Note: the PDK is modified. The flow below ran on IHP SG13G2 with a modified .lib file, in which the cells' delays, pin capacitances and power were randomly rescaled. The results are therefore not those of the original IHP SG13G2. The other PDK files (.lef, .gds, wire RC) are unchanged.

[config.mk]
export PLATFORM = ihp-sg13g2
export DESIGN_NAME = spi_frame_rx
export DESIGN_NICKNAME = d
export VERILOG_FILES = /design/src/rtl/spi_rx_pkg.sv /design/src/rtl/spi_rx_hold.sv /design/src/rtl/spi_frame_rx.sv
export SDC_FILE = /design/constraint.sdc
export NUM_CORES = 1
export LEC_CHECK = 0
export ABC_CLOCK_PERIOD_IN_PS = 1600
export BUFFER_PORTS_ARGS = -buffer_cell sg13g2_buf_2
export CORE_MARGIN = 18
export CORE_UTILIZATION = 57
export CTS_BUF_LIST = sg13g2_buf_4
export DETAILED_ROUTE_END_ITERATION = 7
export LIB_FILES = /design/modified/sg13g2_stdcell_typ_1p20V_25C.lib
export PLACE_DENSITY = 0.85
export SLEW_MARGIN = 10
export SYNTH_ARGS = -nofsm -noshare
export SYNTH_HDL_FRONTEND = slang
export SYNTH_SLANG_ARGS = --single-unit
[constraint.sdc]
create_clock -name clk -period 1.6 [get_ports clk]
set_clock_uncertainty 0.2 [all_clocks]
set_input_delay 0.32 -clock clk [delete_from_list [all_inputs] [get_ports clk]]
set_output_delay 0.32 -clock clk [all_outputs]
set_load 0.02 [all_outputs]
[src/rtl/spi_rx_pkg.sv]
// Shared definitions for the SPI frame receiver.
// Contents: receiver FSM state encoding, err_status bit indices, default
// frame geometry and write-target encoding.
package spi_rx_pkg;

    typedef enum logic [1:0] {
        StIdle    = 2'd0,
        StShift   = 2'd1,
        StWaitEnd = 2'd2,
        StDrain   = 2'd3
    } rx_state_e;

    // Default frame geometry: {data[7:0], addr[3:0]}, sent LSB-first.
    localparam int unsigned DATA_W_DEF = 8;
    localparam int unsigned ADDR_W_DEF = 4;
    localparam int unsigned FRAME_W    = DATA_W_DEF + ADDR_W_DEF;

    // err_status bit positions (sticky flags).
    localparam int unsigned ERR_SHORT    = 0;
    localparam int unsigned ERR_LONG     = 1;
    localparam int unsigned ERR_OVERRUN  = 2;
    localparam int unsigned ERR_CONFLICT = 3;
    localparam int unsigned ERR_W        = 4;

    // wr_target encoding.
    localparam logic TARGET_ICACHE = 1'b0;
    localparam logic TARGET_DCACHE = 1'b1;

endpackage

[src/rtl/spi_rx_hold.sv]
// Single-entry valid/ready holding register for received write requests.
// Ports:
//   clk, rst_n          clock, asynchronous active-low reset
//   commit              a validated frame is offered this cycle
//   commit_target/addr/data  fields of the offered frame
//   wr_ready            consumer accepts the held request this cycle
//   wr_valid/target/addr/data  held request, stable until accepted
//   overrun             offered frame dropped because the entry is full
module spi_rx_hold #(
    parameter int unsigned DATA_W = 8,
    parameter int unsigned ADDR_W = 4
) (
    input  logic              clk,
    input  logic              rst_n,
    input  logic              commit,
    input  logic              commit_target,
    input  logic [ADDR_W-1:0] commit_addr,
    input  logic [DATA_W-1:0] commit_data,
    input  logic              wr_ready,
    output logic              wr_valid,
    output logic              wr_target,
    output logic [ADDR_W-1:0] wr_addr,
    output logic [DATA_W-1:0] wr_data,
    output logic              overrun
);

    logic              valid_q;
    logic              target_q;
    logic [ADDR_W-1:0] addr_q;
    logic [DATA_W-1:0] data_q;

    // Entry stays occupied when not drained this cycle; a new frame then has nowhere to go.
    assign overrun = commit & valid_q & ~wr_ready;

    always_ff @(posedge clk or negedge rst_n) begin
        if (!rst_n) begin
            valid_q  <= 1'b0;
            target_q <= 1'b0;
            addr_q   <= '0;
            data_q   <= '0;
        end else if (commit && !overrun) begin
            // Covers both an empty entry and accept-plus-refill on the same edge.
            valid_q  <= 1'b1;
            target_q <= commit_target;
            addr_q   <= commit_addr;
            data_q   <= commit_data;
        end else if (valid_q && wr_ready) begin
            valid_q <= 1'b0;
        end
    end

    assign wr_valid  = valid_q;
    assign wr_target = target_q;
    assign wr_addr   = addr_q;
    assign wr_data   = data_q;

endmodule

[src/rtl/spi_frame_rx.sv]
// Slave-side SPI receive front end for the processor load path.
// Samples mosi on clk under csi_n (icache) or csd_n (dcache), deserialises
// LSB-first {data, addr} frames, validates framing and offers each good frame
// as a valid/ready write request.
// Ports:
//   clk, rst_n          processor clock, asynchronous active-low reset
//   csi_n, csd_n        instruction / data chip selects, active low
//   mosi                serial data, addr[0] first, data[MSB] last
//   proc_en             processor running: aborts and blocks reception
//   wr_valid/wr_ready   write request handshake
//   wr_target           0 = icache, 1 = dcache
//   wr_addr, wr_data    write request fields
//   busy                a frame is in progress or being drained
//   err_status          sticky {cs_conflict, overrun, long, short}
//   err_clr             clears err_status (new errors on the same edge win)
module spi_frame_rx
    import spi_rx_pkg::*;
#(
    parameter int unsigned DATA_W = 8,
    parameter int unsigned ADDR_W = 4
) (
    input  logic              clk,
    input  logic              rst_n,
    input  logic              csi_n,
    input  logic              csd_n,
    input  logic              mosi,
    input  logic              proc_en,
    output logic              wr_valid,
    input  logic              wr_ready,
    output logic              wr_target,
    output logic [ADDR_W-1:0] wr_addr,
    output logic [DATA_W-1:0] wr_data,
    output logic              busy,
    output logic [3:0]        err_status,
    input  logic              err_clr
);

    localparam int unsigned FRAME_BITS = DATA_W + ADDR_W;
    localparam int unsigned CNT_W      = $clog2(FRAME_BITS + 1);

    rx_state_e             state_q;
    logic [CNT_W-1:0]      bit_cnt_q;
    logic [FRAME_BITS-1:0] shift_q;
    logic                  target_q;
    logic [ERR_W-1:0]      err_q;
    logic [ERR_W-1:0]      err_set;

    logic sel_i, sel_d, one_sel, conflict, cs_lat, commit, overrun;

    assign sel_i    = ~csi_n;
    assign sel_d    = ~csd_n;
    assign one_sel  = sel_i ^ sel_d;
    assign conflict = sel_i & sel_d;
    // Chip select belonging to the frame in flight.
    assign cs_lat   = (target_q == TARGET_DCACHE) ? sel_d : sel_i;

    // Exactly FRAME_BITS bits seen and the select released cleanly.
    assign commit = (state_q == StWaitEnd) & ~proc_en & ~conflict & ~cs_lat;

    always_ff @(posedge clk or negedge rst_n) begin
        if (!rst_n) begin
            state_q   <= StIdle;
            bit_cnt_q <= '0;
            shift_q   <= '0;
            target_q  <= TARGET_ICACHE;
        end else if (proc_en) begin
            state_q   <= StIdle;
            bit_cnt_q <= '0;
        end else if (conflict && state_q != StDrain) begin
            state_q   <= StDrain;
            bit_cnt_q <= '0;
        end else begin
            case (state_q)
                StIdle: begin
                    if (one_sel) begin
                        shift_q   <= {mosi, shift_q[FRAME_BITS-1:1]};
                        bit_cnt_q <= CNT_W'(1);
                        target_q  <= sel_d ? TARGET_DCACHE : TARGET_ICACHE;
                        state_q   <= StShift;
                    end
                end
                StShift: begin
                    if (cs_lat) begin
                        shift_q   <= {mosi, shift_q[FRAME_BITS-1:1]};
                        bit_cnt_q <= bit_cnt_q + CNT_W'(1);
                        if (bit_cnt_q == CNT_W'(FRAME_BITS - 1)) begin
                            state_q <= StWaitEnd;
                        end
                    end else begin
                        // Short frame; if the other select is already low this was a
                        // CS switch, so wait for both to release.
                        bit_cnt_q <= '0;
                        state_q   <= (sel_i | sel_d) ? StDrain : StIdle;
                    end
                end
                StWaitEnd: begin
                    bit_cnt_q <= '0;
                    state_q   <= cs_lat ? StDrain : StIdle;
                end
                StDrain: begin
                    if (!sel_i && !sel_d) begin
                        state_q <= StIdle;
                    end
                end
                default: state_q <= StIdle;
            endcase
        end
    end

    // Error events detected this cycle, mirroring the transition priorities above.
    always_comb begin
        err_set = '0;
        if (!proc_en) begin
            if (conflict && state_q != StDrain) begin
                err_set[ERR_CONFLICT] = 1'b1;
            end else if (state_q == StShift && !cs_lat) begin
                err_set[ERR_SHORT] = 1'b1;
            end else if (state_q == StWaitEnd && cs_lat) begin
                err_set[ERR_LONG] = 1'b1;
            end
        end
        err_set[ERR_OVERRUN] = overrun;
    end

    always_ff @(posedge clk or negedge rst_n) begin
        if (!rst_n) begin
            err_q <= '0;
        end else begin
            err_q <= (err_clr ? '0 : err_q) | err_set;
        end
    end

    spi_rx_hold #(
        .DATA_W (DATA_W),
        .ADDR_W (ADDR_W)
    ) u_hold (
        .clk           (clk),
        .rst_n         (rst_n),
        .commit        (commit),
        .commit_target (target_q),
        .commit_addr   (shift_q[ADDR_W-1:0]),
        .commit_data   (shift_q[FRAME_BITS-1:ADDR_W]),
        .wr_ready      (wr_ready),
        .wr_valid      (wr_valid),
        .wr_target     (wr_target),
        .wr_addr       (wr_addr),
        .wr_data       (wr_data),
        .overrun       (overrun)
    );

    assign busy       = (state_q != StIdle);
    assign err_status = err_q;

endmodule

[ihp-sg13g2_excerpts/config.mk]
# Some lines of ihp-sg13g2/config.mk
# The design's config.mk overrides what is set with ?=.
export DONT_USE_CELLS += \
sg13g2_lgcp_1 \
sg13g2_sighold \
sg13g2_slgcp_1 \
sg13g2_dfrbp_2
export MIN_ROUTING_LAYER    ?= Metal2
export MAX_ROUTING_LAYER    ?= Metal5
[ihp-sg13g2_excerpts/tech.lef]
# Some lines of ihp-sg13g2/lef/sg13g2_tech.lef
LAYER Metal2
  TYPE ROUTING ;
  DIRECTION VERTICAL ;
  PITCH 0.48 ;
  WIDTH 0.20 ;
END Metal2
LAYER Metal3
  TYPE ROUTING ;
  DIRECTION HORIZONTAL ;
  PITCH 0.42 ;
  WIDTH 0.20 ;
END Metal3
LAYER Metal4
  TYPE ROUTING ;
  DIRECTION VERTICAL ;
  PITCH 0.48 ;
  WIDTH 0.20 ;
END Metal4
LAYER Metal5
  TYPE ROUTING ;
  DIRECTION HORIZONTAL ;
  PITCH 0.42 ;
  WIDTH 0.20 ;
END Metal5
# Some lines of ihp-sg13g2/lef/sg13g2_stdcell.lef
SITE CoreSite
  CLASS CORE ;
  SIZE 0.48 BY 3.78 ;
END CoreSite
[ihp-sg13g2_excerpts/setRC.tcl]
# Some lines of ihp-sg13g2/setRC.tcl
# Resistance in kohm and capacitance in pF, per um of wire. Final timing uses extracted values instead.
set_layer_rc -layer Metal2 -resistance 2.53519E-03 -capacitance 1.69121E-04
set_layer_rc -layer Metal3 -resistance 1.54329E-03 -capacitance 1.82832E-04
set_layer_rc -layer Metal4 -resistance 6.31424E-04 -capacitance 1.66454E-04
set_layer_rc -layer Metal5 -resistance 6.84051E-04 -capacitance 8.57431E-05
set_wire_rc -signal -resistance 2.07259E-03 -capacitance 1.73072E-04
set_wire_rc -clock -resistance 2.48603E-03 -capacitance 1.44812E-04
[ihp-sg13g2_excerpts/modified/cells.lib]
/* modified .lib: these are not the original PDK's values */
/* An excerpt, not the whole library; the values are the modified ones that the flow read. It holds,
   for a selection of cell families, the type with the most total area after synthesis of run 1.
   Some cells of the worst setup path after layout of run 1 are included. Delay tables are given for
   some arcs of that path, cut to the rows and columns near its slews and loads. The other tables
   are samples, cut to their first index points. Other cells, attributes and tables are omitted. */
/* /design/modified/sg13g2_stdcell_typ_1p20V_25C.lib (modified) */
library (sg13g2_stdcell_typ_1p20V_25C) {
  delay_model : table_lookup;
  capacitive_load_unit (1,pf);
  leakage_power_unit : "1pW";
  time_unit : "1ns";
  voltage_unit : "1V";
  nom_voltage : 1.2;
  power_lut_template (POWER_7x7ds1) {
    variable_1 : input_transition_time;
    variable_2 : total_output_net_capacitance;
  }
  lu_table_template (TIMING_DELAY_7x7ds1) {
    variable_1 : input_net_transition;
    variable_2 : total_output_net_capacitance;
  }
  power_lut_template (passive_POWER_7x1ds1) {
    variable_1 : input_transition_time;
  }
  cell (sg13g2_a21oi_1) {
    area : 9.072;
    cell_leakage_power : 106.464;
    pin (Y) {
      direction : "output";
      function : "!((A1*A2)+B1)";
      timing () {
        related_pin : "A1";
        timing_sense : negative_unate;
        timing_type : combinational;
        cell_rise (TIMING_DELAY_7x7ds1) {
          index_1 ("0.0186, 0.0966, 0.174");
          index_2 ("0.001, 0.0234");
          values ( \
            "0.045972, 0.175129", \
            "0.0711948, 0.206939", \
            "0.0850019, 0.233683" \
          );
        }
      }
    }
    pin (A1) {
      direction : "input";
      capacitance : 0.00328517;
      rise_capacitance : 0.00325465;
      fall_capacitance : 0.00331569;
    }
    pin (A2) {
      direction : "input";
      capacitance : 0.00332394;
      rise_capacitance : 0.00337444;
      fall_capacitance : 0.00327344;
    }
    pin (B1) {
      direction : "input";
      capacitance : 0.00313734;
      rise_capacitance : 0.00321419;
      fall_capacitance : 0.00306049;
    }
  }
  cell (sg13g2_and2_1) {
    area : 9.072;
    cell_leakage_power : 174.765;
    pin (X) {
      direction : "output";
      function : "(A*B)";
      timing () {
        related_pin : "A";
        timing_sense : positive_unate;
        timing_type : combinational;
        cell_rise (TIMING_DELAY_7x7ds1) {
          index_1 ("0.0186, 0.0966, 0.174");
          index_2 ("0.001, 0.0234, 0.039");
          values ( \
            "0.0556899, 0.113469, 0.150179", \
            "0.0827292, 0.141326, 0.177972", \
            "0.100473, 0.159764, 0.1966" \
          );
        }
      }
    }
    pin (A) {
      direction : "input";
      capacitance : 0.00287309;
      rise_capacitance : 0.00287514;
      fall_capacitance : 0.00287104;
    }
    pin (B) {
      direction : "input";
      capacitance : 0.00286582;
      rise_capacitance : 0.00292613;
      fall_capacitance : 0.0028055;
    }
  }
  cell (sg13g2_buf_1) {
    area : 7.2576;
    pin (X) {
      direction : "output";
      function : "A";
      timing () {
        related_pin : "A";
        timing_sense : positive_unate;
        timing_type : combinational;
        cell_rise (TIMING_DELAY_7x7ds1) {
          index_1 ("0.0186, 0.0966");
          index_2 ("0.0234, 0.039");
          values ( \
            "0.119928, 0.165247", \
            "0.155197, 0.20059" \
          );
        }
      }
    }
    pin (A) {
      direction : "input";
      capacitance : 0.00276134;
      rise_capacitance : 0.00279713;
      fall_capacitance : 0.00272554;
    }
  }
  cell (sg13g2_buf_2) {
    area : 9.072;
    pin (X) {
      direction : "output";
      function : "A";
      timing () {
        related_pin : "A";
        timing_sense : positive_unate;
        timing_type : combinational;
        cell_rise (TIMING_DELAY_7x7ds1) {
          index_1 ("0.0186, 0.0966");
          index_2 ("0.001, 0.0468, 0.078");
          values ( \
            "0.058311, 0.13125, 0.176766", \
            "0.0972487, 0.171312, 0.216778" \
          );
        }
      }
    }
    pin (A) {
      direction : "input";
      capacitance : 0.0031955;
      rise_capacitance : 0.00324886;
      fall_capacitance : 0.00314213;
    }
  }
  cell (sg13g2_buf_8) {
    area : 23.5872;
    cell_leakage_power : 755.032;
    pin (X) {
      direction : "output";
      function : "A";
    }
    pin (A) {
      direction : "input";
      capacitance : 0.0104503;
      rise_capacitance : 0.0106248;
      fall_capacitance : 0.0102757;
    }
  }
  cell (sg13g2_dfrbpq_1) {
    area : 48.9888;
    cell_leakage_power : 444.149;
    pin (Q) {
      direction : "output";
      function : "IQ";
      timing () {
        related_pin : "CLK";
        timing_sense : non_unate;
        timing_type : rising_edge;
        cell_rise (TIMING_DELAY_7x7ds1) {
          index_1 ("0.0186, 0.0966, 0.174");
          index_2 ("0.001, 0.0234, 0.039");
          values ( \
            "0.101603, 0.144011, 0.172167", \
            "0.126024, 0.168806, 0.197037", \
            "0.142709, 0.185413, 0.213636" \
          );
        }
      }
    }
    pin (CLK) {
      direction : "input";
      capacitance : 0.00321283;
      rise_capacitance : 0.00344445;
      fall_capacitance : 0.00294261;
      internal_power () {
        rise_power (passive_POWER_7x1ds1) {
          index_1 ("0.0186, 0.0966, 0.174");
          values ( \
            "0.0143608, 0.0138587, 0.013893" \
          );
        }
      }
    }
    pin (D) {
      direction : "input";
      capacitance : 0.00164676;
      rise_capacitance : 0.00163505;
      fall_capacitance : 0.00165848;
    }
    pin (RESET_B) {
      direction : "input";
      capacitance : 0.00590053;
      rise_capacitance : 0.00591204;
      fall_capacitance : 0.00589092;
    }
    ff (IQ,IQN) {
      clear : "RESET_B'";
      clocked_on : "CLK";
      next_state : "D";
    }
  }
  cell (sg13g2_inv_1) {
    area : 5.4432;
    cell_leakage_power : 65.5233;
    pin (Y) {
      direction : "output";
      function : "!(A)";
      timing () {
        related_pin : "A";
        timing_sense : negative_unate;
        timing_type : combinational;
        cell_rise (TIMING_DELAY_7x7ds1) {
          index_1 ("0.0186, 0.0966");
          index_2 ("0.001, 0.0234, 0.039");
          values ( \
            "0.0150122, 0.0619747, 0.09354", \
            "0.0290784, 0.0929867, 0.12581" \
          );
        }
      }
    }
    pin (A) {
      direction : "input";
      capacitance : 0.00240866;
      rise_capacitance : 0.00245213;
      fall_capacitance : 0.0023652;
    }
  }
  cell (sg13g2_mux2_1) {
    area : 18.144;
    cell_leakage_power : 172.437;
    pin (X) {
      direction : "output";
      function : "(!S*A0)+(S*A1)";
      timing () {
        related_pin : "A0";
        timing_sense : positive_unate;
        timing_type : combinational;
        cell_rise (TIMING_DELAY_7x7ds1) {
          index_1 ("0.0186, 0.0966, 0.174");
          index_2 ("0.001, 0.0234, 0.039");
          values ( \
            "0.0676534, 0.128128, 0.16614", \
            "0.0980647, 0.158824, 0.196918", \
            "0.118759, 0.180283, 0.2185" \
          );
        }
      }
      internal_power () {
        related_pin : "S";
        rise_power (POWER_7x7ds1) {
          index_1 ("0.0186, 0.0966, 0.174");
          index_2 ("0.001, 0.0234, 0.039");
          values ( \
            "0.0106198, 0.0110651, 0.0110973", \
            "0.010513, 0.0109357, 0.011004", \
            "0.0104764, 0.0108163, 0.0108884" \
          );
        }
      }
    }
    pin (A0) {
      direction : "input";
      capacitance : 0.00272494;
      rise_capacitance : 0.00276655;
      fall_capacitance : 0.00268332;
    }
    pin (A1) {
      direction : "input";
      capacitance : 0.00282692;
      rise_capacitance : 0.00286836;
      fall_capacitance : 0.00278547;
    }
    pin (S) {
      direction : "input";
      capacitance : 0.0049493;
      rise_capacitance : 0.00499466;
      fall_capacitance : 0.00490395;
    }
  }
  cell (sg13g2_nand2b_1) {
    area : 9.072;
    cell_leakage_power : 92.605;
    pin (Y) {
      direction : "output";
      function : "!(!A_N*B)";
      timing () {
        related_pin : "A_N";
        timing_sense : positive_unate;
        timing_type : combinational;
        cell_rise (TIMING_DELAY_7x7ds1) {
          index_1 ("0.0186, 0.0966");
          index_2 ("0.001, 0.0234, 0.039");
          values ( \
            "0.0364629, 0.0822941, 0.112759", \
            "0.0598088, 0.106039, 0.136635" \
          );
        }
      }
      internal_power () {
        related_pin : "B";
        rise_power (POWER_7x7ds1) {
          index_1 ("0.0186, 0.0966, 0.174");
          index_2 ("0.001, 0.0234, 0.039");
          values ( \
            "0.00262783, 0.00282478, 0.00279108", \
            "0.00244175, 0.00265512, 0.00268619", \
            "0.00260946, 0.00257751, 0.00262458" \
          );
        }
      }
    }
    pin (A_N) {
      direction : "input";
      capacitance : 0.00215249;
      rise_capacitance : 0.00218122;
      fall_capacitance : 0.00212377;
    }
    pin (B) {
      direction : "input";
      capacitance : 0.00290436;
      rise_capacitance : 0.00301796;
      fall_capacitance : 0.00279076;
    }
  }
  cell (sg13g2_nor3_1) {
    area : 9.072;
    cell_leakage_power : 120.757;
    pin (Y) {
      direction : "output";
      function : "!(A+B+C)";
      timing () {
        related_pin : "A";
        timing_sense : negative_unate;
        timing_type : combinational;
        cell_rise (TIMING_DELAY_7x7ds1) {
          index_1 ("0.0186, 0.0966");
          index_2 ("0.001, 0.0234, 0.039");
          values ( \
            "0.048363, 0.173629, 0.259649", \
            "0.0644742, 0.19088, 0.27717" \
          );
        }
      }
    }
    pin (A) {
      direction : "input";
      capacitance : 0.00373362;
      rise_capacitance : 0.00368296;
      fall_capacitance : 0.00378426;
    }
    pin (B) {
      direction : "input";
      capacitance : 0.0037476;
      rise_capacitance : 0.00373569;
      fall_capacitance : 0.00375953;
    }
    pin (C) {
      direction : "input";
      capacitance : 0.00359446;
      rise_capacitance : 0.00369046;
      fall_capacitance : 0.00349846;
    }
  }
  cell (sg13g2_o21ai_1) {
    area : 9.072;
    cell_leakage_power : 173.497;
    pin (Y) {
      direction : "output";
      function : "!((A1+A2)*B1)";
      timing () {
        related_pin : "A1";
        timing_sense : negative_unate;
        timing_type : combinational;
        cell_rise (TIMING_DELAY_7x7ds1) {
          index_1 ("0.0186, 0.0966");
          index_2 ("0.001, 0.0234, 0.039");
          values ( \
            "0.0380997, 0.127467, 0.188661", \
            "0.0543485, 0.145938, 0.207293" \
          );
        }
      }
    }
    pin (A1) {
      direction : "input";
      capacitance : 0.0028321;
      rise_capacitance : 0.00290991;
      fall_capacitance : 0.00275429;
    }
    pin (A2) {
      direction : "input";
      capacitance : 0.0028061;
      rise_capacitance : 0.00296313;
      fall_capacitance : 0.00264907;
    }
    pin (B1) {
      direction : "input";
      capacitance : 0.00269609;
      rise_capacitance : 0.00277168;
      fall_capacitance : 0.0026205;
    }
  }
  cell (sg13g2_or2_1) {
    area : 9.072;
    cell_leakage_power : 128.682;
    pin (X) {
      direction : "output";
      function : "(A+B)";
      timing () {
        related_pin : "A";
        timing_sense : positive_unate;
        timing_type : combinational;
        cell_rise (TIMING_DELAY_7x7ds1) {
          index_1 ("0.0966, 0.174, 0.3294");
          index_2 ("0.001, 0.0234");
          values ( \
            "0.0598595, 0.102418", \
            "0.0751981, 0.118313", \
            "0.0974003, 0.141729" \
          );
        }
      }
    }
    pin (A) {
      direction : "input";
      capacitance : 0.00274031;
      rise_capacitance : 0.00272982;
      fall_capacitance : 0.00275079;
    }
    pin (B) {
      direction : "input";
      capacitance : 0.0025498;
      rise_capacitance : 0.00260735;
      fall_capacitance : 0.00249225;
    }
  }
  cell (sg13g2_xnor2_1) {
    area : 14.5152;
    cell_leakage_power : 194.767;
    pin (Y) {
      direction : "output";
      function : "!(A^B)";
      timing () {
        related_pin : "A";
        timing_sense : non_unate;
        timing_type : combinational;
        cell_rise (TIMING_DELAY_7x7ds1) {
          index_1 ("0.0186, 0.0966");
          index_2 ("0.001, 0.0234");
          values ( \
            "0.0397092, 0.136083", \
            "0.0598146, 0.159566" \
          );
        }
      }
    }
    pin (A) {
      direction : "input";
      capacitance : 0.00483474;
      rise_capacitance : 0.00486328;
      fall_capacitance : 0.0048062;
    }
    pin (B) {
      direction : "input";
      capacitance : 0.00437595;
      rise_capacitance : 0.00439426;
      fall_capacitance : 0.00435763;
    }
  }
}
# results with the modified .lib
## Use of the excerpt's cells after synthesis of run 1

Cells by type:

| cell type | count | total area (µm²) |
|---|---|---|
| dfrbpq_1 | 37 | 1,812.6 |
| mux2_1 | 23 | 417.3 |
| nand2b_1 | 12 | 108.9 |
| o21ai_1 | 12 | 108.9 |
| a21oi_1 | 7 | 63.5 |
| or2_1 | 6 | 54.4 |
| buf_8 | 2 | 47.2 |
| nor3_1 | 5 | 45.4 |
| inv_1 | 3 | 16.3 |
| xnor2_1 | 1 | 14.5 |
| and2_1 | 1 | 9.1 |
| buf_1 | 1 | 7.3 |
| types not in the excerpt (16) | 33 | 379.1 |
| all cells | 143 | 3,084.4 |

## Slew, load and delay along the final worst setup path of run 1

Extracted parasitics: loads include the wires, and delays are computed at the effective capacitance, not at the whole load.

- Path type: register to output
- Launch clock arrival: 0.2312 ns

Arcs:

| cell type | pins | edge in and out | wire delay to the input (ns) | slew at the input (ns) | fanout | load capacitance (pF) | cell delay (ns) |
|---|---|---|---|---|---|---|---|
| dfrbpq_1 | CLK to Q | rise to rise | 0.0000 | 0.0439 | 6 | 0.0253 | 0.1552 |
| buf_1 | A to X | rise to rise | 0.0004 | 0.0706 | 7 | 0.0288 | 0.1588 |
| or2_1 | A to X | rise to rise | 0.0002 | 0.1281 | 2 | 0.0094 | 0.0822 |
| buf_2 | A to X | rise to rise | 0.0001 | 0.0322 | 1 | 0.0241 | 0.1016 |

- Data arrival time: 0.7303 ns
- Required time: 1.0800 ns
- Setup slack: 0.3497 ns

# results with the modified .lib
==> reports/metrics.csv, run 1 <==
metric,value,unit
worst path buffer plus inverter count,2,
Post-Syn Area,0.00308,mm²
multi-input combinational cell area,0.00114,mm²
Overflow after GRT,0,
highest cell delay on the worst timing path,160,ps
pwr dens,935,mW/mm²
status,"complete, no violations",
Sequential Power Share,67.1,%
IO Pins,27,
most instantiated cells after synthesis,"dfrbpq_1 (37), mux2_1 (23), nand2b_1 (12), o21ai_1 (12), nand2_1 (10)",
crit path kind,reg -> out,
per-cell routed wire length,24.7,µm
R2R Path End,u_hold.wr_data[4],
worst hold path class,reg -> reg,
utilization of the core after routing,67.9,%
Sequential cell area,0.00181,mm²
Sink Count,37,
CTS HTree Levels,3,
combinational share of power,17.5,%
share of cells above drive strength 1,22.4,%
Max clock buf depth,2,
hold_sp,u_hold.wr_valid,
Sw Ratio,17.3,%
Rows,19,
largest net degree at the start of global routing,9,
Peak Freq,800,MHz
vias in the first global route,1261,
core footprint,0.00524,mm²
Fill cells,244,
worst skew pair latency,230,ps
placed inst area,0.00333,mm²
WHS Path Cells,2,
final WL,4840,µm
leakage,0.103,µW
Slew HR,89.9,%
global-route wire length before repair,7870,µm
#FFs+latches synth,37,
r2r worst-path depth,7,
via/cell ratio,6.12,
cell at the slowest stage of the critical path,dfrbpq_1,
area of the die,0.0120,mm²
final instance area,0.00356,mm²
Worst path depth,3,
Area contributors post-synth,"dfrbpq_1 (59%), mux2_1 (14%), nand2b_1 (3.5%)",
hold buffers post-CTS,5,
"CP delay by family, top",buffers and inverters,
Global Route Usage Sum,5.93,%
Max Slew Vio Count,0,
Hold Crit Endpoint,err_status[2],
setup bufs post-CTS,0,
port bufs,26,
Area Overhead vs Synth,15.4,%
flop2flop setup slack,370,ps
hpwl dp,3820,µm
CTS tree,built,
Initial Util,58.9,%
Yosys cell types,28,
Tap Cells,0,
sequential fraction of the synthesis area,58.8,%
Die Y,110,µm
RSZ-0062 raised after global routing,false,
CP max FO,7,
"Cell Chain, Critical Path",buf_1 -> or2_1 -> buf_2,
maximum VDD drop,4.21,mV
Syn. warnings,1,
worst r2r src,target_q,
initial DRC count,73,
top-count cell post-synth,dfrbpq_1,
cell-internal power,2750,µW
Horiz. Die Dim,110,µm
period utilisation layout,78.1,%
worst setup path startpoint,state_q[0],
Critical Path RT,1080,ps
Mapped Nets,151,
max cap viols,0,
GPL Wtd Cong,0.500,
setup_tns,0,ps
initial antenna violation count,0,
vias,1200,
Slew @ Worst Pin,253,ps
Yosys top cell area share,58.8,%
max-fanout violation count,0,
Worst Path Arrival,730,ps
cts bufs inserted,9,
cell taking the most area after synthesis,dfrbpq_1,
CTS root buffer,buf_4,
prevailing post-synth register cell,dfrbpq_1,
Routed Antenna Nets,0,
# nets final,203,
TritonRoute pass-1 iters,4,
Antenna Cells,0,
final hold violation count,0,
Clock Pin Slew Worst Setup and Hold Paths,40,ps
P_sw,575,µW
Post-Syn Area per Cell,21.6,µm²
crit path launch type,flop,
Synth Instances,143,
Setup Viol. Count Final,0,
drt drc,0,
Tmin final,1250,ps
Resize count post-CTS,0,
Worst setup EP type,output pin,
clock share of power,15.4,%
==> kinds of logic (layout without fill, tap and decap cells) <==
family	count (synthesis)	after routing	share of synthesized area [%]
AND/OR/NAND/NOR	47	47	13.6
multiplexers	25	25	14.8
AO/OA/AOI/OAI	24	24	7.59
buffers and inverters	8	61	4.24
flip-flops	37	37	58.8
XOR/XNOR	2	2	0.941
==> stage by stage <==
stage	power, µW	cells	setup slack [ps]	hold WS (ps)
after CTS	3350	196	345	18.3
after global routing	3450	196	287	29.5
after detailed placement	2840	179	147	-30.1
after floorplan	2600	143	336	-37.9
after global placement	2810	179	196	-30.2
final	3330	196	350	18.3
==> worst max path at each step <==
stage,end,slack (ps)
floorplan,shift_q[0],340
global placement,u_hold.wr_data[3],200
detailed placement,u_hold.wr_data[4],150
CTS,busy,340
global route,busy,290
finish,busy,350
==> power groups by stage <==
stage | Sequential, µW | Combinational, µW | Clock [µW]
6_report | 2230 | 582 | 513
3_3_place_gp | 2250 | 563 | 0
5_1_grt | 2260 | 623 | 558
3_5_place_dp | 2260 | 574 | 0
4_1_cts | 2240 | 590 | 519
2_1_floorplan | 2300 | 297 | 0
==> registers in the layout, summed over array words and instances, names as in the netlist <==
| signal | cells |
|---|---|
| state_q | 2 |
| target_q | 1 |
| u_hold.wr_valid | 1 |
| u_hold.wr_target | 1 |
| err_status | 4 |
| u_hold.wr_addr | 4 |
| bit_cnt_q | 4 |
| shift_q | 12 |
| u_hold.wr_data | 8 |
==> layout make-up <==
cell class,instances,area share (%)
sequential,37,50.9
multi-input combinational,98,32.1
timing repair buffer,46,12.4
clock buffer,9,3.67
clock inverter,3,0.459
inverter,3,0.459
==> cell usage in the layout, fill, tap and decap left out <==
master,n
a22oi_1,2
nor4_1,1
nand2_1,10
nand3_1,1
nand3b_1,1
dlygate4sd3_1,5
a21oi_1,7
buf_2,27
mux2_2,2
and2_1,1
dfrbpq_1,37
or2_1,6
nor3_1,5
or2_2,1
xnor2_1,1
nor2_2,2
o21ai_1,12
a221oi_1,1
nor2b_1,4
xor2_1,1
buf_4,11
buf_1,12
nand2b_2,1
nand2b_1,12
a21o_1,2
inv_1,6
nor2_1,2
mux2_1,23
==> layer usage <==
metal   global-route usage (%)  up-vias  part of all wire, %  routed length, µm
Metal5                       0        -                    0                  0
Metal1                       -      638                    -                  -
Metal4                       0        0                  1.9                 94
Metal3                    8.94       20                   43               2070
Metal2                    15.7      542                   55               2670
==> tightest hold or removal path, cell delays in order, from the launching register on <==
cell and delay (ps):
dfrbpq_1 120, nand2b_1 50, o21ai_1 30
Note: power is estimated with default switching activity, not from simulation.
==> run 2: changes to the inputs <==
ABC_CLOCK_PERIOD_IN_PS = 1100   (was 1600)
CORE_UTILIZATION = 52   (was 57)
PLACE_DENSITY = 0.82   (was 0.85)
clock period = 1.1 ns   (was 1.6 ns; I/O delays follow)
# results with the modified .lib
==> run 2 against run 1 <==
Compared with the run above: total power is 49% higher; setup slack worse by 330 ps; highest routed layer unchanged; count of clock-buffer cells in the layout stayed put; cell count is 12% higher; wire length is 7.4% higher; worst hold slack worse by 15 ps; die area is 6.4% higher; register-to-register slack worse by 340 ps; clock power is 45% higher; design area is 7.7% higher; flip-flop and latch count stayed put.
==> reports/metrics.csv, run 2 (synthesis gave the netlist of run 1 again) <==
metric,value,unit,change
status,"complete, no violations",,
Max clock buf depth,2,,unchanged
utilization of the core after routing,66.4,%,-1.5 points
Tap Cells,0,,unchanged
clock share of power,15.0,%,-0.4 points
"Cell Chain, Critical Path",dlygate4sd3_1 -> buf_2 -> nand2b_2 -> nand2b_2 -> buf_4 -> mux2_1,,
most frequent cells in the layout,"dfrbpq_1 (35), buf_2 (29), buf_1 (26), mux2_1 (23), o21ai_1 (12)",,
P_sw,869,µW,+51%
worst path buffer plus inverter count,3,,+1
highest cell delay on the worst timing path,370,ps,+210 ps
RSZ-0062 raised after global routing,true,,
Max Slew Vio Count,0,,unchanged
combinational share of power,18.9,%,+1.4 points
port bufs,26,,unchanged
final hold violation count,0,,unchanged
leakage,0.121,µW,+17%
cell-internal power,4090,µW,+48%
hpwl dp,4040,µm,+5.6%
maximum VDD drop,5.14,mV,+22%
Antenna Cells,0,,unchanged
final WL,5190,µm,+7.4%
crit path kind,in -> reg,,
IO Pins,27,,unchanged
"CP delay by family, top",buffers and inverters,,
Clock Pin Slew Worst Setup and Hold Paths,40,ps,about the same
Horiz. Die Dim,113,µm,+3.2%
cell mode on critical path,nand2b_2,,
Peak Freq,930,MHz,
Slew @ Worst Pin,241,ps,-12.3 ps
share of cells above drive strength 1,23.7,%,+1.3 points
worst hold path class,reg -> reg,,
core footprint,0.00577,mm²,+10%
drt drc,0,,unchanged
Largest register FFs,12,,unchanged
# nets final,226,,+11%
total power,4950,µW,+49%
Sequential Power Share,66.0,%,-1.1 points
Critical Path RT,1060,ps,-20 ps
worst skew pair latency,240,ps,about the same
Initial Util,53.5,%,-5.4 points
Die Y,113,µm,+3.2%
"commonest non-fill, non-tap cell in the layout",dfrbpq_1,,
initial DRC count,87,,+19%
period utilisation layout,97.8,%,
Global Route Usage Sum,6.15,%,+0.22 points
Tmin final,1080,ps,
pwr dens,1290,mW/mm²,+38%
GPL Wtd Cong,0.456,,-8.8%
Sw Ratio,17.5,%,+0.26 points
vias in the first global route,1318,,+4.5%
"Most flops, register",shift_q,,
cts bufs inserted,9,,unchanged
Slew HR,90.4,%,+0.49 points
cell at the slowest stage of the critical path,dlygate4sd3_1,,
max-fanout violation count,0,,unchanged
Routed Antenna Nets,0,,unchanged
max cap viols,0,,unchanged
largest net degree at the start of global routing,9,,unchanged
CTS tree,built,,
vias,1294,,+7.8%
CTS HTree Levels,3,,unchanged
Worst Path Arrival,1040,ps,+310 ps
initial antenna violation count,0,,unchanged
per-cell routed wire length,23.7,µm,-3.9%
Area Overhead vs Synth,24.3,%,
via/cell ratio,5.91,,-3.5%
area of the die,0.0128,mm²,+6.4%
Overflow after GRT,0,,unchanged
setup_tns,0,ps,unchanged
Rows,20,,+1
Worst setup EP type,flop,,
Setup Viol. Count Final,0,,unchanged
global-route wire length before repair,8390,µm,+6.6%
CP max FO,4,,-3
Sink Count,37,,unchanged
crit path launch type,input port,,
CTS root buffer,buf_4,,
TritonRoute pass-1 iters,4,,unchanged
==> run 2: metrics by stage <==
step	hold WS [ps]	cell area, µm²	setup slack, ps	std cells
after global placement	-29.7	3480	-122	195
after detailed placement	-22.7	3480	-152	195
after CTS	2.49	3790	4.21	216
after global routing	-4.12	3830	-40.1	219
after floorplan	-37.9	3110	-63.5	143
final	3.85	3830	24.2	219
==> run 2: power groups by stage <==
stage / clock (µW) / sequential (µW) / combinational, µW
6_report: 743 / 3270 / 939
5_1_grt: 825 / 3310 / 1010
4_1_cts: 757 / 3280 / 921
3_5_place_dp: 0 / 3310 / 873
3_3_place_gp: 0 / 3280 / 849
2_1_floorplan: 0 / 3350 / 437
==> run 2: final timing paths <==
| check | start | endpoint | slack, ps | cells after the start |
|---|---|---|---|---|
| worst max-delay path | wr_ready | u_hold.wr_addr[1] | 20 | 6 |
| worst min register to register | u_hold.wr_valid | u_hold.wr_valid | 4 | 2 |
| min in group asynchronous | rst_n | bit_cnt_q[3] | 350 | 2 |
| worst min-delay path | u_hold.wr_valid | u_hold.wr_valid | 4 | 2 |
| max in group asynchronous | rst_n | u_hold.wr_data[7] | 60 | 3 |
| worst max register to register | target_q | shift_q[9] | 30 | 5 |
==> run 2: metal layers <==
layer   GRT usage, %  routed length (µm)
Metal2          16.1                2920
Metal3          9.35                2200
Metal4             0                  68
Metal5             0                   0
==> run 2: final cells by class <==
class	count	area [µm²]
fill	266	1940
multi-input combinational	98	1150
inverter	3	16.3
clock buffer	9	131
timing repair buffer	69	708
sequential	37	1820
clock inverter	3	16.3
==> run 2: worst min-delay path: stages (launching register included) <==
cell      delay [ps]
dfrbpq_1         120
nand2b_2          30
nand2_1           30
==> run 2: repair_timing <==
action                                 in CTS  in global routing
gates resized for setup                     3                  4
pin swaps                                   0                  2
endpoints found under the hold margin       8                  0
setup endpoints to repair                   1                 17
setup buffers                               0                  3
hold buffers                                9                  0
==> run 3: changes to the inputs <==
ABC_AREA = 1   (was unset)
CAP_MARGIN = 40   (was unset)
# results with the modified .lib
==> run 3 against run 2 <==
Compared with the run above: sequential share of layout area down 5.2 points; sequential power about the same; die area down 0.44%; combinational power up 91%; clock power up 3.2%; core utilization up 8.1 points; register-to-register slack better by 40 ps; synthesized cell count up 32%; critical path depth up 2; global-route usage up 1.6 points; design area up 12%.
==> reports/metrics.csv, run 3 <==
metric,value,unit,change
Post-Syn Area per Cell,16.2,µm²,-25%
final worst setup slack,17.8,ps,-6.39 ps
"commonest non-fill, non-tap cell in the layout",o21ai_1,,
crit path launch type,input port,,
"Most flops, register",shift_q,,
sequential fraction of the synthesis area,59.1,%,+0.38 points
cell mode on critical path,buf_2,,
flop2flop setup slack,70,ps,+40 ps
Antenna Cells,0,,unchanged
global-route wire length before repair,10400,µm,+24%
pwr dens,1360,mW/mm²,+5.3%
Tap Cells,0,,unchanged
r2r worst-path depth,7,,+2
core footprint,0.00577,mm²,unchanged
initial DRC count,106,,+22%
highest cell delay on the worst timing path,370,ps,about the same
Yosys top cell area share,59.1,%,+0.38 points
worst skew pair latency,250,ps,about the same
Peak Freq,924,MHz,-0.59%
GPL Wtd Cong,0.454,,-0.44%
hold buffers post-CTS,40,,+31
cell at the slowest stage of the critical path,dlygate4sd3_1,,
Post-Syn Area,0.00306,mm²,-0.65%
via/cell ratio,5.85,,-0.92%
crit path kind,in -> reg,,
Sink Count,37,,unchanged
Rows,20,,unchanged
Max clock buf depth,2,,unchanged
CTS root buffer,buf_4,,
Synth Instances,189,,+32%
most instantiated cells after synthesis,"o21ai_1 (44), nand2_1 (41), dfrbpq_1 (37)",,
per-cell routed wire length,23.6,µm,-0.61%
Die Y,113,µm,-0.22%
setup_tns,0,ps,unchanged
CP max FO,8,,+4
IO Pins,27,,unchanged
Horiz. Die Dim,113,µm,-0.22%
largest net degree at the start of global routing,9,,unchanged
"Cell Chain, Critical Path",dlygate4sd3_1 -> buf_2 -> nor2b_1 -> nor2_1 -> inv_2 -> buf_2 -> nand2_1 -> o21ai_1,,
Max Slew Vio Count,0,,unchanged
# nets final,288,,+27%
vias in the first global route,1586,,+20%
max cap viols,0,,unchanged
final WL,6620,µm,+28%
initial antenna violation count,0,,unchanged
port bufs,26,,unchanged
#FFs+latches synth,37,,unchanged
Syn. warnings,1,,unchanged
most frequent cells in the layout,"o21ai_1 (44), nand2_1 (41), dlygate4sd3_1 (40), dfrbpq_1 (37)",,
CTS tree,built,,
hpwl dp,3840,µm,-4.9%
cts bufs inserted,9,,unchanged
Global Route Usage Sum,7.80,%,+1.6 points
Mapped Nets,197,,+30%
Overflow after GRT,0,,unchanged
final hold violation count,0,,unchanged
Largest register FFs,12,,unchanged
CTS HTree Levels,3,,unchanged
Setup Viol. Count Final,0,,unchanged
Slew HR,90.7,%,+0.27 points
drt drc,0,,unchanged
Hold Slack,4.73,ps,+0.884 ps
maximum VDD drop,7.47,mV,+45%
period utilisation layout,98.4,%,+0.58 points
share of cells above drive strength 1,18.9,%,-4.9 points
prevailing post-synth register cell,dfrbpq_1,,
Critical Path RT,1070,ps,about the same
max-fanout violation count,0,,unchanged
leakage,0.117,µW,-3.5%
Area contributors post-synth,"dfrbpq_1 (59%), o21ai_1 (13%), nand2_1 (9.7%)",,
final instance area,0.00430,mm²,+12%
cell taking the most area after synthesis,dfrbpq_1,,
crit path capture,u_hold.wr_data[2],,
worst hold path class,reg -> reg,,
Initial Util,53.1,%,-0.35 points
TritonRoute pass-1 iters,4,,unchanged
top-count cell post-synth,o21ai_1,,
Tmin final,1080,ps,+6.39 ps
status,"complete, no violations",,
Worst Path Arrival,1050,ps,about the same
R2R Path End,u_hold.wr_addr[2],,
worst setup path startpoint,wr_ready,,
Fill cells,231,,-13%
Clock Pin Slew Worst Setup and Hold Paths,50,ps,about the same
vias,1645,,+27%
RSZ-0062 raised after global routing,true,,
Worst setup EP type,flop,,
worst r2r src,state_q[1],,
Placement Setup Slack,39.9,ps,+191 ps
placed inst area,0.00348,mm²,about the same
Yosys cell types,18,,-36%
area of the die,0.0127,mm²,-0.44%
Area Overhead vs Synth,40.3,%,
utilization of the core after routing,74.5,%,+8.1 points
Slew @ Worst Pin,234,ps,-6.84 ps
Routed Antenna Nets,0,,unchanged
## run 3: critical path, delay by kind of cell
family / cells / cell delay (ps)
compound gates: 1 / 20
buf+inv: 4 / 650
simple gates: 3 / 150
## run 3: layout make-up
class                   instances  area (µm²)  share of cell area [%]
flip-flops and latches         37        1810                    42.2
repair buffers                 84        1160                    27.0
multi-input cells             120        1020                    23.7
inverters                      28         161                    3.76
clock buffers                   9         131                    3.04
clock inverters                 3        16.3                   0.380
## run 3: stage by stage
stage | instances | total power, µW
2_1_floorplan | 189 | 3970
3_3_place_gp | 229 | 4370
3_5_place_dp | 229 | 4420
4_1_cts | 281 | 5720
5_1_grt | 281 | 6070
6_report | 281 | 5850
## run 3: how the worst min path moves through the flow
stage	from	to	slack, ps	cells after the start
floorplan	shift_q[2]	shift_q[1]	-40	2
global placement	shift_q[6]	shift_q[5]	-30	2
detailed placement	shift_q[6]	shift_q[5]	-30	2
CTS	proc_en	err_status[2]	-8	4
global route	proc_en	u_hold.wr_valid	-3	4
finish	shift_q[11]	u_hold.wr_data[7]	5	2
## run 3: routing by layer
metal | GRT usage [%] | vias to the layer above | wire, µm
Metal1 | - | 821 | -
Metal2 | 23.2 | 762 | 4060
Metal3 | 9.78 | 62 | 2360
Metal4 | 0 | 0 | 200
Metal5 | 0 | - | 0
## run 3: power breakdown
| group | total [µW] | switching [µW] | internal, µW |
|---|---|---|---|
| Sequential | 3290 | 159 | 3130 |
| Combinational | 1790 | 752 | 1040 |
| Clock | 767 | 341 | 425 |
## run 3: repair_timing
action | CTS | global route
endpoints found under the setup margin | 0 | 3
resized for setup | 0 | 3
setup buffers | 0 | 0
hold endpoints to repair | 35 | 1
## run 3: logic make-up (layout without fill, tap and decap cells)
kind of cell | after synthesis | in the layout | synth area share (%)
simple gates | 72 | 72 | 18.4
compound gates | 45 | 45 | 13.3
flops | 37 | 37 | 59.1
buf+inv | 32 | 124 | 7.76
xor+xnor | 3 | 3 | 1.42
